## src/rtl/huff_enc_sequencer_if.sv

```systemverilog
// Job and result handshake bundle between a host and the Huffman encoder sequencer.
// The host side uses the master modport; the sequencer uses the slave modport.
interface huff_enc_sequencer_if;
  logic        job_valid;
  logic        job_ready;
  logic [23:0] job_sym;
  logic [8:0]  job_freq;
  logic        res_valid;
  logic        res_ready;
  logic [8:0]  res_value;
  logic [8:0]  res_mask;
  logic        res_err;

  modport master (
    output job_valid, job_sym, job_freq, res_ready,
    input  job_ready, res_valid, res_value, res_mask, res_err
  );

  modport slave (
    input  job_valid, job_sym, job_freq, res_ready,
    output job_ready, res_valid, res_value, res_mask, res_err
  );
endinterface

```

## src/rtl/huff_enc_sequencer.sv

```systemverilog
// Job-level sequencer for the 12-bit-io Huffman encoder core: reset core, load 3 symbols,
// wait for done, capture the {mask,value} words, and return them as a single result beat.
//
// state     | meaning
// IDLE      | job_ready high, waiting for a job handshake
// ENC_RST   | one-cycle enc_reset pulse to clear the core load counter and sticky done
// LOAD      | drive {1, freq, sym} for symbols 0..2, one per cycle
// WAIT_DONE | wait for done; abort with res_err when the timeout counter expires
// CAPTURE   | collect header/data words 1..6; done dropping aborts with res_err
// RESP      | hold the result until res_ready, then park the core and return to IDLE
module huff_enc_sequencer #(
  parameter int TIMEOUT_CYC = 64,
  parameter int TO_W        = 7
) (
  input  logic                  clk,
  input  logic                  reset,
  huff_enc_sequencer_if.slave   bus,
  output logic                  busy,
  output logic                  enc_reset,
  output logic [11:0]           enc_io_in,
  input  logic [11:0]           enc_io_out
);

  typedef enum logic [2:0] {IDLE, ENC_RST, LOAD, WAIT_DONE, CAPTURE, RESP} state_t;

  state_t          state;
  logic [23:0]     sym_q;
  logic [8:0]      freq_q;
  logic [1:0]      idx;
  logic [TO_W-1:0] to_cnt;
  logic [2:0]      wcnt;
  logic [2:0]      word_k;
  logic            done;
  logic            unused_io;

  assign done      = enc_io_out[8];
  assign word_k    = wcnt + 3'd1;
  assign unused_io = ^{enc_io_out[11:9], enc_io_out[7:6]};

  function automatic logic [11:0] load_word(input logic [1:0] i, input logic [23:0] s,
                                            input logic [8:0] f);
    case (i)
      2'd0:    return {1'b1, f[8:6], s[23:16]};
      2'd1:    return {1'b1, f[5:3], s[15:8]};
      default: return {1'b1, f[2:0], s[7:0]};
    endcase
  endfunction

  always_ff @(posedge clk) begin
    if (reset) begin
      state         <= IDLE;
      bus.job_ready <= 1'b0;
      bus.res_valid <= 1'b0;
      bus.res_value <= '0;
      bus.res_mask  <= '0;
      bus.res_err   <= 1'b0;
      busy          <= 1'b0;
      enc_reset     <= 1'b1;
      enc_io_in     <= '0;
      sym_q         <= '0;
      freq_q        <= '0;
      idx           <= '0;
      to_cnt        <= '0;
      wcnt          <= '0;
    end else begin
      case (state)
        IDLE: begin
          enc_reset     <= 1'b0;
          enc_io_in     <= '0;
          busy          <= 1'b0;
          bus.job_ready <= 1'b1;
          if (bus.job_valid && bus.job_ready) begin
            sym_q         <= bus.job_sym;
            freq_q        <= bus.job_freq;
            bus.job_ready <= 1'b0;
            bus.res_value <= '0;
            bus.res_mask  <= '0;
            bus.res_err   <= 1'b0;
            busy          <= 1'b1;
            enc_reset     <= 1'b1;
            state         <= ENC_RST;
          end
        end
        ENC_RST: begin
          enc_reset <= 1'b0;
          idx       <= 2'd0;
          enc_io_in <= load_word(2'd0, sym_q, freq_q);
          state     <= LOAD;
        end
        LOAD: begin
          if (idx == 2'd2) begin
            // load_flag must fall so the core's load counter stops advancing
            enc_io_in <= '0;
            to_cnt    <= '0;
            state     <= WAIT_DONE;
          end else begin
            idx       <= idx + 2'd1;
            enc_io_in <= load_word(idx + 2'd1, sym_q, freq_q);
          end
        end
        WAIT_DONE: begin
          if (done) begin
            wcnt  <= 3'd1;
            state <= CAPTURE;
          end else if (to_cnt == TO_W'(TIMEOUT_CYC - 1)) begin
            bus.res_err   <= 1'b1;
            bus.res_value <= '0;
            bus.res_mask  <= '0;
            bus.res_valid <= 1'b1;
            state         <= RESP;
          end else if (to_cnt != '1) begin
            to_cnt <= to_cnt + 1'b1;
          end
        end
        CAPTURE: begin
          if (!done) begin
            bus.res_err   <= 1'b1;
            bus.res_value <= '0;
            bus.res_mask  <= '0;
            bus.res_valid <= 1'b1;
            state         <= RESP;
          end else begin
            // even words carry data for symbol k/2-1; odd words are headers
            case (word_k)
              3'd2: begin
                bus.res_mask[8:6]  <= enc_io_out[5:3];
                bus.res_value[8:6] <= enc_io_out[2:0];
              end
              3'd4: begin
                bus.res_mask[5:3]  <= enc_io_out[5:3];
                bus.res_value[5:3] <= enc_io_out[2:0];
              end
              3'd6: begin
                bus.res_mask[2:0]  <= enc_io_out[5:3];
                bus.res_value[2:0] <= enc_io_out[2:0];
              end
              default: ;
            endcase
            if (word_k == 3'd6) begin
              bus.res_err   <= 1'b0;
              bus.res_valid <= 1'b1;
              state         <= RESP;
            end else begin
              wcnt <= word_k;
            end
          end
        end
        RESP: begin
          if (bus.res_valid && bus.res_ready) begin
            bus.res_valid <= 1'b0;
            bus.job_ready <= 1'b1;
            busy          <= 1'b0;
            enc_reset     <= 1'b1;
            state         <= IDLE;
          end
        end
        default: state <= IDLE;
      endcase
    end
  end

endmodule

```

## src/flat_wrapper.sv

```systemverilog
// flat-port wrapper written by rule: the top's interface ports become plain ports
module huff_enc_sequencer_flat 
#(
  parameter int TIMEOUT_CYC = 64,
  parameter int TO_W        = 7
)
  (clk, reset, busy, enc_reset, enc_io_in, enc_io_out, bus_job_valid, bus_job_sym, bus_job_freq, bus_res_ready, bus_job_ready, bus_res_valid, bus_res_value, bus_res_mask, bus_res_err);
  huff_enc_sequencer_if bus_i ();
  input  logic clk;
  input  logic reset;
  output logic busy;
  output logic enc_reset;
  output logic [11:0] enc_io_in;
  input  logic [11:0] enc_io_out;
  input wire logic [$bits(bus_i.job_valid)-1:0] bus_job_valid;
  input wire logic [$bits(bus_i.job_sym)-1:0] bus_job_sym;
  input wire logic [$bits(bus_i.job_freq)-1:0] bus_job_freq;
  input wire logic [$bits(bus_i.res_ready)-1:0] bus_res_ready;
  output wire logic [$bits(bus_i.job_ready)-1:0] bus_job_ready;
  output wire logic [$bits(bus_i.res_valid)-1:0] bus_res_valid;
  output wire logic [$bits(bus_i.res_value)-1:0] bus_res_value;
  output wire logic [$bits(bus_i.res_mask)-1:0] bus_res_mask;
  output wire logic [$bits(bus_i.res_err)-1:0] bus_res_err;
  assign bus_i.job_valid = bus_job_valid;
  assign bus_i.job_sym = bus_job_sym;
  assign bus_i.job_freq = bus_job_freq;
  assign bus_i.res_ready = bus_res_ready;
  assign bus_job_ready = bus_i.job_ready;
  assign bus_res_valid = bus_i.res_valid;
  assign bus_res_value = bus_i.res_value;
  assign bus_res_mask = bus_i.res_mask;
  assign bus_res_err = bus_i.res_err;
  huff_enc_sequencer #(.TIMEOUT_CYC(TIMEOUT_CYC), .TO_W(TO_W)) u_core (.clk(clk), .reset(reset), .bus(bus_i), .busy(busy), .enc_reset(enc_reset), .enc_io_in(enc_io_in), .enc_io_out(enc_io_out));
endmodule
```

## config.mk

```make
export PLATFORM = asap7
export DESIGN_NAME = huff_enc_sequencer_flat
export DESIGN_NICKNAME = d
export VERILOG_FILES = /design/src/rtl/huff_enc_sequencer_if.sv /design/src/rtl/huff_enc_sequencer.sv /design/src/flat_wrapper.sv
export SDC_FILE = /design/constraint.sdc
export NUM_CORES = 1
export LEC_CHECK = 0
export BUFFER_PORTS_ARGS = -buffer_cell BUFx4_ASAP7_75t_R
export CORE_ASPECT_RATIO = 1.2
export CORE_MARGIN = 1
export CORE_UTILIZATION = 40
export CORNER = TC
export CTS_CLUSTER_SIZE = 16
export DETAILED_ROUTE_END_ITERATION = 10
export GPL_ROUTABILITY_DRIVEN = 0
export PLACE_DENSITY = 0.62
export SLEW_MARGIN = 10
export SYNTH_ARGS = -nofsm -noshare
export SYNTH_HDL_FRONTEND = slang
export SYNTH_SLANG_ARGS = --single-unit
```

## constraint.sdc

```tcl
# times in ps, capacitances in fF
create_clock -name clk -period 390 [get_ports clk]
set_clock_uncertainty 20 [all_clocks]
set_input_delay 0 -clock clk [delete_from_list [all_inputs] [get_ports clk]]
set_output_delay 0 -clock clk [all_outputs]
set_load 1 [all_outputs]
```

==> results of run 1 <==
layout by cell type, fill, tap and decap left out, drive strengths merged, types with 2 or more instances in the layout:
cell type  synthesis  layout
DFFHQN            83      83
AND2              11      11
OR4                8       8
OAI21             13      13
AO221              2       2
BUF               35     229
OR3                9       9
AOI211             3       3
OA21              14      14
AOI21             21      21
AO21              30      30
AND3              31      31
AND4               3       3
INV               48      51
NOR2              22      22
AO31               2       2
OA211             50      50
NAND2             49      49
OAI22             10      10
OR2                4       4
worst register-to-register path, stage by stage, from the launching register on:
cell and delay (ps):
DFFHQNx1 101, INVx3 38, OR4x1 51, BUFx6f 35, NAND2x1 50, OA211x2 30
BUFx2 19
through the flow:
step | instances | total power, W | util (%) | cell area (µm²) | setup WS [ps]
6_report | 751 | 0.000989 | 54.0 | 79.1 | 35.8
5_1_grt | 751 | 0.00103 | 54.0 | 79.1 | 23.4
4_1_cts | 748 | 0.000991 | 53.8 | 78.8 | 44.7
3_5_place_dp | 605 | 0.000808 | 46.4 | 68.0 | 60.4
3_3_place_gp | 605 | 0.000804 | 46.4 | 68.0 | 64.2
2_1_floorplan | 456 | 0.000759 | - | 59.3 | 104
area by class of cell:
class	instances	area share, %
multi-input cells	290	37.9
clock buffers	13	1.75
inverters	48	2.71
repair buffers	216	23.1
clock inverters	3	0.313
well taps	98	3.61
flip-flops and latches	83	30.6
power by group through the flow:
| stage | clock (W) | sequential [W] | combinational [W] |
|---|---|---|---|
| final | 0.000153 | 0.000377 | 0.000459 |
| after global routing | 0.000162 | 0.000381 | 0.000483 |
| after CTS | 0.000154 | 0.000378 | 0.000459 |
| after detailed placement | 0 | 0.000390 | 0.000418 |
| after global placement | 0 | 0.000389 | 0.000415 |
| after floorplan | 0 | 0.000381 | 0.000378 |
flip-flops by register name (all words and copies together), names as in the netlist:
name	cells
u_core.bus.job_ready	1
u_core.bus.res_err	1
u_core.bus.res_mask	9
u_core.bus.res_valid	1
u_core.bus.res_value	9
u_core.busy	1
u_core.enc_io_in	12
u_core.enc_reset	1
u_core.freq_q	9
u_core.idx	2
u_core.state	3
u_core.sym_q	24
u_core.to_cnt	7
u_core.wcnt	3
cell families (layout without fill, tap and decap cells):
family                 count (synthesis)  after routing  synth area share (%)
flip-flops                            83             83                  40.8
AO/OA/AOI/OAI                        148            148                  28.7
AND/OR/NAND/NOR                      140            140                  21.4
buffers and inverters                 83            280                  8.61
XOR/XNOR                               2              2                 0.541
path summary, 6_finish.rpt:
| check | cells past startpoint | slack, ps | end |
|---|---|---|---|
| worst max register to register | 6 | 36 | u_core.sym_q[1]$_SDFFE_PP0P_ |
| worst max-delay path | 6 | 36 | u_core.sym_q[1]$_SDFFE_PP0P_ |
| worst min register to register | 1 | 33 | u_core.to_cnt[5]$_SDFFE_PP0P_ |
| worst min-delay path | 4 | 0.6 | u_core.busy$_SDFFE_PP0P_ |
Yosys cell counts, types with 2 or more instances:
library cell / instances / area (µm²)
AO31x2: 2 / 0.467
NOR2x1: 22 / 1.92
OA211x2: 50 / 5.83
NAND2x1: 47 / 4.11
AND2x2: 11 / 0.962
OAI21x1: 13 / 1.52
DFFHQNx1: 83 / 24.2
OR4x1: 8 / 0.816
BUFx3: 10 / 0.875
AOI211x1: 3 / 0.525
OAI22x1: 10 / 1.46
AND3x1: 30 / 2.62
AND4x1: 3 / 0.306
BUFx6f: 3 / 0.437
AO221x1: 2 / 0.292
NAND2x2: 2 / 0.292
BUFx2: 21 / 1.53
INVx1: 46 / 2.01
OA21x2: 14 / 1.43
OR2x2: 4 / 0.350
AOI21x1: 21 / 2.45
AO21x1: 30 / 2.62
OR3x1: 9 / 0.787
what timing repair did:
item | 4_1_cts | 5_1_grt
setup endpoints to repair | 0 | 0
hold buffers | 127 | 3
endpoints found under the hold margin | 64 | 9
resized for setup | 0 | 0
layer usage:
metal  vias up  share of wire, %  track usage, %
M7           -                 0               0
M1        1962                 -               -
M3         206                52            16.8
M2        2475                38            15.8
M5           0               3.7            2.69
M4          48               6.4            2.22
M6           0                 0               0
==> results.tsv, run 1 <==
stage	metric	value	unit
outcome	status	completed	
die	# rows	49	
final_layout	NumNets Final	697	
timing	TNS Setup	0	ps
pwr	Reg power frac	38.2	%
pwr	Logic pwr share	46.4	%
route	M2 WL	478	µm
timing	Max Fclk	2820	MHz
synth	Cells after Synth	456	
synth	Netlist cell types	35	
die	Top-Level Pins	84	
route	DR pass1 iterations	4	
worst_setup_path	Critical Path AT	387	ps
route	post-route antenna net violation count	0	
clock_tree	H-tree depth	3	
synth	Syn. warnings	1	
worst_setup_path	Req. time, crit path	423	ps
worst_setup_path	Crit Path Category	reg2reg	
timing	Slew HR	53.8	%
pwr	switching share of power	37.1	%
synth	top_reg_cell synth	DFFHQNx1	
timing	final hold vios	0	
die	die extent in y	15.3	µm
route	DR WL M4	80	µm
synth	sequential cell area fraction in the yosys report	40.8	%
worst_setup_path	Crit. Startpoint	u_core.state[2]$_SDFFE_PP0P_	
job	max-capacitance violation count	0	
route	routed vias	4691	
worst_setup_path	Worst path max stage delay	101	ps
pwr	Power Dens Cells	12500	nW/µm²
route	wire per inst	1.67	µm
global_route	GR Overflow Total	0	
worst_setup_path	critical-path maximum fanout	53	
min_path	worst min-delay path class	in2reg	
min_path	hold_sp	reset	
global_route	largest net degree at the start of global routing	54	
worst_setup_path	Buffers & Inverters on Critical Path	3	
clock_tree	clock sinks	83	
final_layout	share of layout cells above drive strength 1	49.2	%
synth	FF+latch count, synth	83	
die	Starting Density	40.5	%
route	Vias/cell	6.25	
placed_design	IO buf count	78	
final_layout	footprint of the multi-input gates	30.0	µm²
synth	mean post-synth cell area	0.130	µm²
timing	final setup fails	0	
global_route	first-pass GRT wire length	2080	µm
final_layout	ANT cells	0	
worst_setup_path	Worst Setup End Kind	flip-flop	
pwr	Clock Power Share	15.4	%
route	DR DRC count	0	
pwr	Pint	0.000622	W
route	DRT iter0 DRCs	85	
timing	min Tclk post-route	354	ps
synth	Mapped Area	59.3	µm²
worst_setup_path	CP Cell Sequence	INVx3, OR4x1, BUFx6f, NAND2x1, OA211x2, BUFx2	
final_layout	sequential cell area	24.2	µm²
worst_setup_path	cell at the slowest stage of the critical path	DFFHQNx1	
clock_tree	Num CTS Buffers	9	
timing	hold slack	0.611	ps
worst_setup_path	Critical Path Source Type	flip-flop	
placed_design	post-DP HPWL	831	µm
final_layout	Synth-to-Final Area Change	33.4	%
pwr	static leakage	77.3	nW
die	core footprint	146	µm²
synth	Synth async-reset ratio	0	%
route	WL M3	646	µm
clock_tree	CTS Buffer Depth	2	
timing	unrepaired setup endpoints after global routing	false	
clock_tree	Root Driver	BUFx4	
global_route	vias in the first global route	4671	
timing	worst slew pin tran	148	ps
pwr	Worst IR Drop VDD	4890	µV
die	Die Area	201	µm²
global_route	Tot GR Track Use	7.76	%
timing	Final period util	90.8	%
die	die width	13.1	µm
timing	Final Max Slew Viols	0	
clock_tree	CTS tree	built	
worst_setup_path	reg2reg start	u_core.state[2]$_SDFFE_PP0P_	
clock_tree	Worst-Skew Late Latency	64	ps
route	final wirelength	1250	µm
synth	Syn Nets	505	
clock_tree	Worst-path clk slew	25	ps
clock_tree	post-CTS setup buffers	0	
worst_setup_path	cell class contributing the biggest share of worst-path delay	flip-flops	
final_layout	fillers	774	
pwr	P_sw	0.000367	W
Power figures use the tool's default switching activity.
==> run 2, diff against run 1 <==
- CORE_UTILIZATION: 40 -> 50
- PLACE_DENSITY: 0.62 -> 0.74
==> results.tsv, run 2 (synthesis gave the netlist of run 1 again) <==
stage	metric	value	unit	change
worst_setup_path	Crit Path Category	reg2reg		
global_route	Tot GR Track Use	9.53	%	+1.8 points
timing	Final Max Slew Viols	0		unchanged
route	DR pass1 iterations	4		unchanged
timing	min Tclk post-route	345	ps	-9.41 ps
final_layout	sequential cell area	24.2	µm²	unchanged
min_path	hold depth	4		unchanged
pwr	Power Dens Cells	13000	nW/µm²	+4.2%
outcome	status	completed		
worst_setup_path	Critical Path AT	379	ps	-8 ps
route	wire per inst	1.70	µm	+1.6%
timing	unrepaired setup endpoints after global routing	false		
worst_setup_path	Req. time, crit path	424	ps	about the same
pwr	Reg power frac	36.5	%	-1.7 points
final_layout	share of layout cells above drive strength 1	49.5	%	+0.31 points
placed_design	placed insts	594		-1.8%
global_route	largest net degree at the start of global routing	41		-24%
die	Top-Level Pins	84		unchanged
die	# rows	43		-12%
final_layout	Final Non-Filler Cells	743		-1.1%
route	DRT iter0 DRCs	70		-18%
final_layout	post-route cell area	79.7	µm²	+0.83%
timing	worst slew pin tran	145	ps	-2.41 ps
job	max-capacitance violation count	0		unchanged
final_layout	ANT cells	0		unchanged
timing	Max Fclk	2900	MHz	+2.7%
pwr	switching share of power	35.9	%	-1.2 points
route	final wirelength	1260	µm	+0.56%
pwr	Clock Power Share	19.4	%	+4.0 points
clock_tree	CTS Buffer Depth	2		unchanged
final_layout	flip-flop count of the largest register after layout	24		unchanged
placed_design	IO buf count	78		unchanged
clock_tree	H-tree depth	3		unchanged
clock_tree	clock sinks	83		unchanged
clock_tree	post-CTS setup buffers	0		unchanged
clock_tree	Worst-Skew Late Latency	65	ps	+2 ps
pwr	P_sw	0.000373	W	+1.7%
clock_tree	post-CTS sizing	0		unchanged
placed_design	placed inst area	67.7	µm²	-0.39%
final_layout	NumNets Final	701		+0.57%
worst_setup_path	reg2reg setup slack	45	ps	+9 ps
global_route	GR Overflow Total	0		unchanged
clock_tree	Worst-path clk slew	28	ps	+3 ps
die	Starting Density	51.7	%	+11 points
timing	TNS Setup	0	ps	unchanged
pwr	static leakage	79.0	nW	+2.2%
final_layout	commonest non-fill, non-tap cell in the layout	BUFx2		
route	post-route antenna net violation count	0		unchanged
worst_setup_path	FF-to-FF End	u_core.bus.res_value[2]$_SDFFE_PP0P_		
placed_design	post-DP HPWL	799	µm	-3.8%
final_layout	fillers	573		-26%
global_route	vias in the first global route	4673		+0.043%
route	DR DRC count	0		unchanged
clock_tree	CTS tree	built		
die	die width	11.9	µm	-8.9%
final_layout	footprint of the multi-input gates	30.0	µm²	unchanged
route	Vias/cell	6.54		+4.7%
timing	PnR worst setup slack	45.2	ps	+9.41 ps
final_layout	Synth-to-Final Area Change	34.5	%	
die	Die Area	166	µm²	-17%
pwr	Tot Pwr	0.00104	W	+5.1%
die	die extent in y	13.9	µm	-9.2%
route	routed vias	4857		+3.5%
min_path	hold_sp	reset		
global_route	first-pass GRT wire length	2060	µm	-0.72%
clock_tree	Root Driver	BUFx4		
min_path	worst min-delay path class	in2reg		
die	core footprint	115	µm²	-22%
final_layout	Most flops, register	u_core.sym_q		
worst_setup_path	Worst Reg2Reg Path Length in Cells	8		+2
worst_setup_path	Critical Path Source Type	flip-flop		
worst_setup_path	critical-path maximum fanout	19		-64%
timing	Slew HR	54.6	%	+0.75 points
min_path	Worst Hold Path EP	u_core.bus.job_ready$_SDFFE_PP0P_		
timing	Final period util	88.4	%	-2.4 points
final_layout	biggest regs	u_core.sym_q: 24 flops, u_core.enc_io_in: 12 flops		
worst_setup_path	Worst Setup End Kind	flip-flop		
pwr	Logic pwr share	44.2	%	-2.2 points
final_layout	most frequent cells in the layout	134 x BUFx2, 87 x BUFx4, 83 x DFFHQNx1		
pwr	Pint	0.000667	W	+7.1%
worst_setup_path	reg2reg start	u_core.state[1]$_SDFFE_PP0P_		
pwr	Worst IR Drop VDD	5360	µV	+9.8%
clock_tree	Num CTS Buffers	9		unchanged
placed_design	pre-CTS setup slack	63.6	ps	+3.12 ps
timing	final hold vios	0		unchanged
timing	final setup fails	0		unchanged
## run 2: cell count changes in the layout (fill, tap and decap cells not counted), sizes merged
cell,delta
BUF,+4
## run 2: worst max-delay path, cell delays in order, from the launching register on
cell	delay (ps)
DFFHQNx1	58
BUFx3	38
AND2x2	37
AND3x1	61
AND2x2	45
NAND2x1	13
BUFx2	21
AOI21x1	12
BUFx2	24
## run 2: power groups by stage
stage	sequential (W)	combinational (W)	clock [W]
after floorplan	0.000381	0.000378	0
after CTS	0.000379	0.000455	0.000202
after global routing	0.000383	0.000482	0.000209
after detailed placement	0.000391	0.000416	0
final	0.000379	0.000459	0.000201
after global placement	0.000390	0.000412	0
## run 2: cell type report
cell class | instances | area share, %
Clock buffer | 13 | 2.60
Clock inverter | 3 | 0.329
Inverter | 48 | 2.69
Multi-Input combinational cell | 290 | 37.6
Sequential cell | 83 | 30.4
Tap cell | 86 | 3.15
Timing Repair Buffer | 220 | 23.3
## run 2: how the worst max path moves through the flow
stage	from	end	slack (ps)	cells past startpoint
floorplan	u_core.state[2]$_SDFFE_PP0P_	u_core.to_cnt[2]$_SDFFE_PP0P_	104	6
global placement	u_core.state[0]$_SDFFE_PP0P_	u_core.enc_io_in[10]$_SDFFE_PP0P_	65	5
detailed placement	u_core.state[0]$_SDFFE_PP0P_	u_core.enc_io_in[10]$_SDFFE_PP0P_	64	5
CTS	u_core.state[1]$_SDFFE_PP0P_	u_core.bus.res_value[0]$_SDFFE_PP0P_	54	8
global route	u_core.state[1]$_SDFFE_PP0P_	u_core.bus.res_mask[1]$_SDFFE_PP0P_	37	8
finish	u_core.state[1]$_SDFFE_PP0P_	u_core.bus.res_value[2]$_SDFFE_PP0P_	45	8
## run 2: per-layer routing
metal	routed length, µm	up-vias	GRT usage [%]
M4	129	53	3.69
M7	0	-	0
M6	0	0	0
M5	45	0	3.22
M3	654	300	20.0
M2	432	2534	19.5
M1	-	1970	-
## run 2: stage by stage
stage / hold WS [ps] / util [%]
detailed placement: 17.2 / 59.0
global route: 0.0336 / 69.5
floorplan: -10.5 / -
finish: 1.63 / 69.5
CTS: -46.8 / 68.9
global placement: 16.6 / 59.0
## run 2: timing repair
action	4_1_cts	5_1_grt
hold buffers	123	10
endpoints found under the setup margin	0	0
endpoints found under the hold margin	64	15
==> run 3, diff against run 2 <==
- GPL_TIMING_DRIVEN: default -> 0
==> results.tsv, run 3 (synthesis gave the netlist of run 1 again) <==
stage	metric	value	unit	change
final_layout	ANT cells	0		unchanged
clock_tree	Root Driver	BUFx4		
final_layout	Final Non-Filler Cells	769		+3.5%
route	Vias/cell	6.43		-1.7%
worst_setup_path	Worst path max stage delay	79	ps	+18 ps
route	wire per inst	1.79	µm	+5.4%
worst_setup_path	Critical Path Source Type	flip-flop		
final_layout	biggest regs	u_core.sym_q: 24 flops, u_core.enc_io_in: 12 flops		
global_route	first-pass GRT wire length	2230	µm	+8.1%
placed_design	placed inst area	69.8	µm²	+3.0%
clock_tree	Worst-path clk slew	25	ps	-3 ps
final_layout	most frequent cells in the layout	158 x BUFx2, 87 x BUFx4, 83 x DFFHQNx1		
clock_tree	Worst-Skew Late Latency	65	ps	about the same
placed_design	post-DP HPWL	908	µm	+14%
worst_setup_path	Worst Setup End Kind	flip-flop		
final_layout	fillers	583		+1.7%
timing	worst slew pin tran	120	ps	-25.7 ps
pwr	Power Dens Cells	12700	nW/µm²	-2.6%
timing	min Tclk post-route	320	ps	-24.4 ps
global_route	Tot GR Track Use	10.5	%	+0.92 points
job	max-capacitance violation count	0		unchanged
final_layout	commonest non-fill, non-tap cell in the layout	BUFx2		
pwr	static leakage	80.6	nW	+2.0%
final_layout	Most flops, register	u_core.sym_q		
route	routed vias	4944		+1.8%
placed_design	pre-CTS setup slack	89.1	ps	+25.5 ps
worst_setup_path	Top cell by count, worst path	BUFx2		
worst_setup_path	critical-path maximum fanout	10		-9
final_layout	share of layout cells above drive strength 1	51.4	%	+1.9 points
timing	Final Max Slew Viols	0		unchanged
die	die extent in y	13.9	µm	unchanged
final_layout	flip-flop count of the largest register after layout	24		unchanged
global_route	vias in the first global route	4927		+5.4%
timing	final hold vios	0		unchanged
worst_setup_path	Crit Path Category	reg2reg		
timing	unrepaired setup endpoints after global routing	false		
route	post-route antenna net violation count	0		unchanged
die	die width	11.9	µm	unchanged
die	core footprint	115	µm²	unchanged
pwr	Worst IR Drop VDD	5490	µV	+2.4%
clock_tree	H-tree depth	3		unchanged
die	# rows	43		unchanged
clock_tree	CTS tree	built		
final_layout	Synth-to-Final Area Change	36.7	%	
die	Top-Level Pins	84		unchanged
worst_setup_path	Req. time, crit path	423	ps	about the same
timing	final setup fails	0		unchanged
final_layout	NumNets Final	727		+3.7%
placed_design	placed insts	620		+4.4%
route	DR pass1 iterations	4		unchanged
clock_tree	post-CTS setup buffers	0		unchanged
timing	Final period util	82.2	%	-6.2 points
worst_setup_path	cell at the slowest stage of the critical path	DFFHQNx1		
route	DRT iter0 DRCs	107		+53%
clock_tree	Num CTS Buffers	9		unchanged
route	DR DRC count	0		unchanged
clock_tree	clock sinks	83		unchanged
timing	Max Fclk	3120	MHz	+7.6%
global_route	GR Overflow Total	0		unchanged
route	final wirelength	1380	µm	+9.0%
global_route	largest net degree at the start of global routing	13		-68%
clock_tree	CTS Buffer Depth	2		unchanged
timing	Slew HR	62.6	%	+8.0 points
timing	PnR worst setup slack	69.5	ps	+24.4 ps
die	Die Area	166	µm²	unchanged
outcome	status	completed		
min_path	worst min-delay path class	in2reg		
worst_setup_path	CP Cell Sequence	INVx3, BUFx6f, AND3x1, BUFx3, AND2x2, NAND2x1, BUFx2, AOI21x1, BUFx2		
final_layout	post-route cell area	81.1	µm²	+1.7%
worst_setup_path	Critical Path AT	353	ps	-26 ps
timing	TNS Setup	0	ps	unchanged
placed_design	IO buf count	78		unchanged
die	Starting Density	51.7	%	unchanged
run 3: changes by cell type in the layout (fill, tap and decap cells not counted), sizes merged:
cell	previous run	this run
INV	51	49
BUF	233	261
run 3: through the flow:
step	hold slack [ps]	util, %	power, W
floorplan	-10.5	-	0.000759
global placement	16.4	60.8	0.000841
detailed placement	17.0	60.8	0.000844
CTS	-4.90	70.5	0.00102
global route	0.0268	70.6	0.00106
finish	3.23	70.6	0.00103
run 3: where the power goes:
group          leakage [nW]  switching, W  total (W)  internal, W
combinational          60.4      0.000260   0.000505     0.000245
clock                  1.87     0.0000833   0.000151    0.0000679
sequential             18.4     0.0000335   0.000373     0.000340
run 3: layout make-up:
class                           count  area, µm²  share of cell area [%]
Buffer                             35       2.96                    3.65
Inverter                           48       2.14                    2.64
Clock buffer                       15       1.53                    1.89
Timing Repair Buffer              211       17.7                    21.8
Tap cell                           86       2.51                    3.09
Sequential cell                    83       24.2                    29.9
Clock inverter                      1     0.0729                  0.0899
Multi-Input combinational cell    290       30.0                    37.0
run 3: worst paths after layout:
path                                 start                                   to  slack [ps]  cells after the start
max reg2reg   u_core.state[2]$_SDFFE_PP0P_  u_core.bus.res_mask[2]$_SDFFE_PP0P_          70                      9
min                        bus_job_sym[21]        u_core.sym_q[21]$_SDFFE_PP0P_           3                      5
min reg2reg  u_core.to_cnt[5]$_SDFFE_PP0P_        u_core.to_cnt[5]$_SDFFE_PP0P_          33                      1
max           u_core.state[2]$_SDFFE_PP0P_  u_core.bus.res_mask[2]$_SDFFE_PP0P_          70                      9
run 3: critical path, delay by kind of cell, from the launching register on:
family	cells	cell delay [ps]
flops	1	79
simple gates	3	80
buf+inv	5	114
compound gates	1	12
run 3: repair_timing:
action / 4_1_cts / 5_1_grt
endpoints found under the hold margin: 67 / 4
gates resized for setup: 0 / 0
hold buffers: 130 / 3
run 3: per-layer routing:
metal  wire length [µm]  GRT usage [%]
M2                  474           21.0
M3                  715           22.6
M4                  124           3.59
M5                   61           3.57
M6                    0              0
M7                    0              0
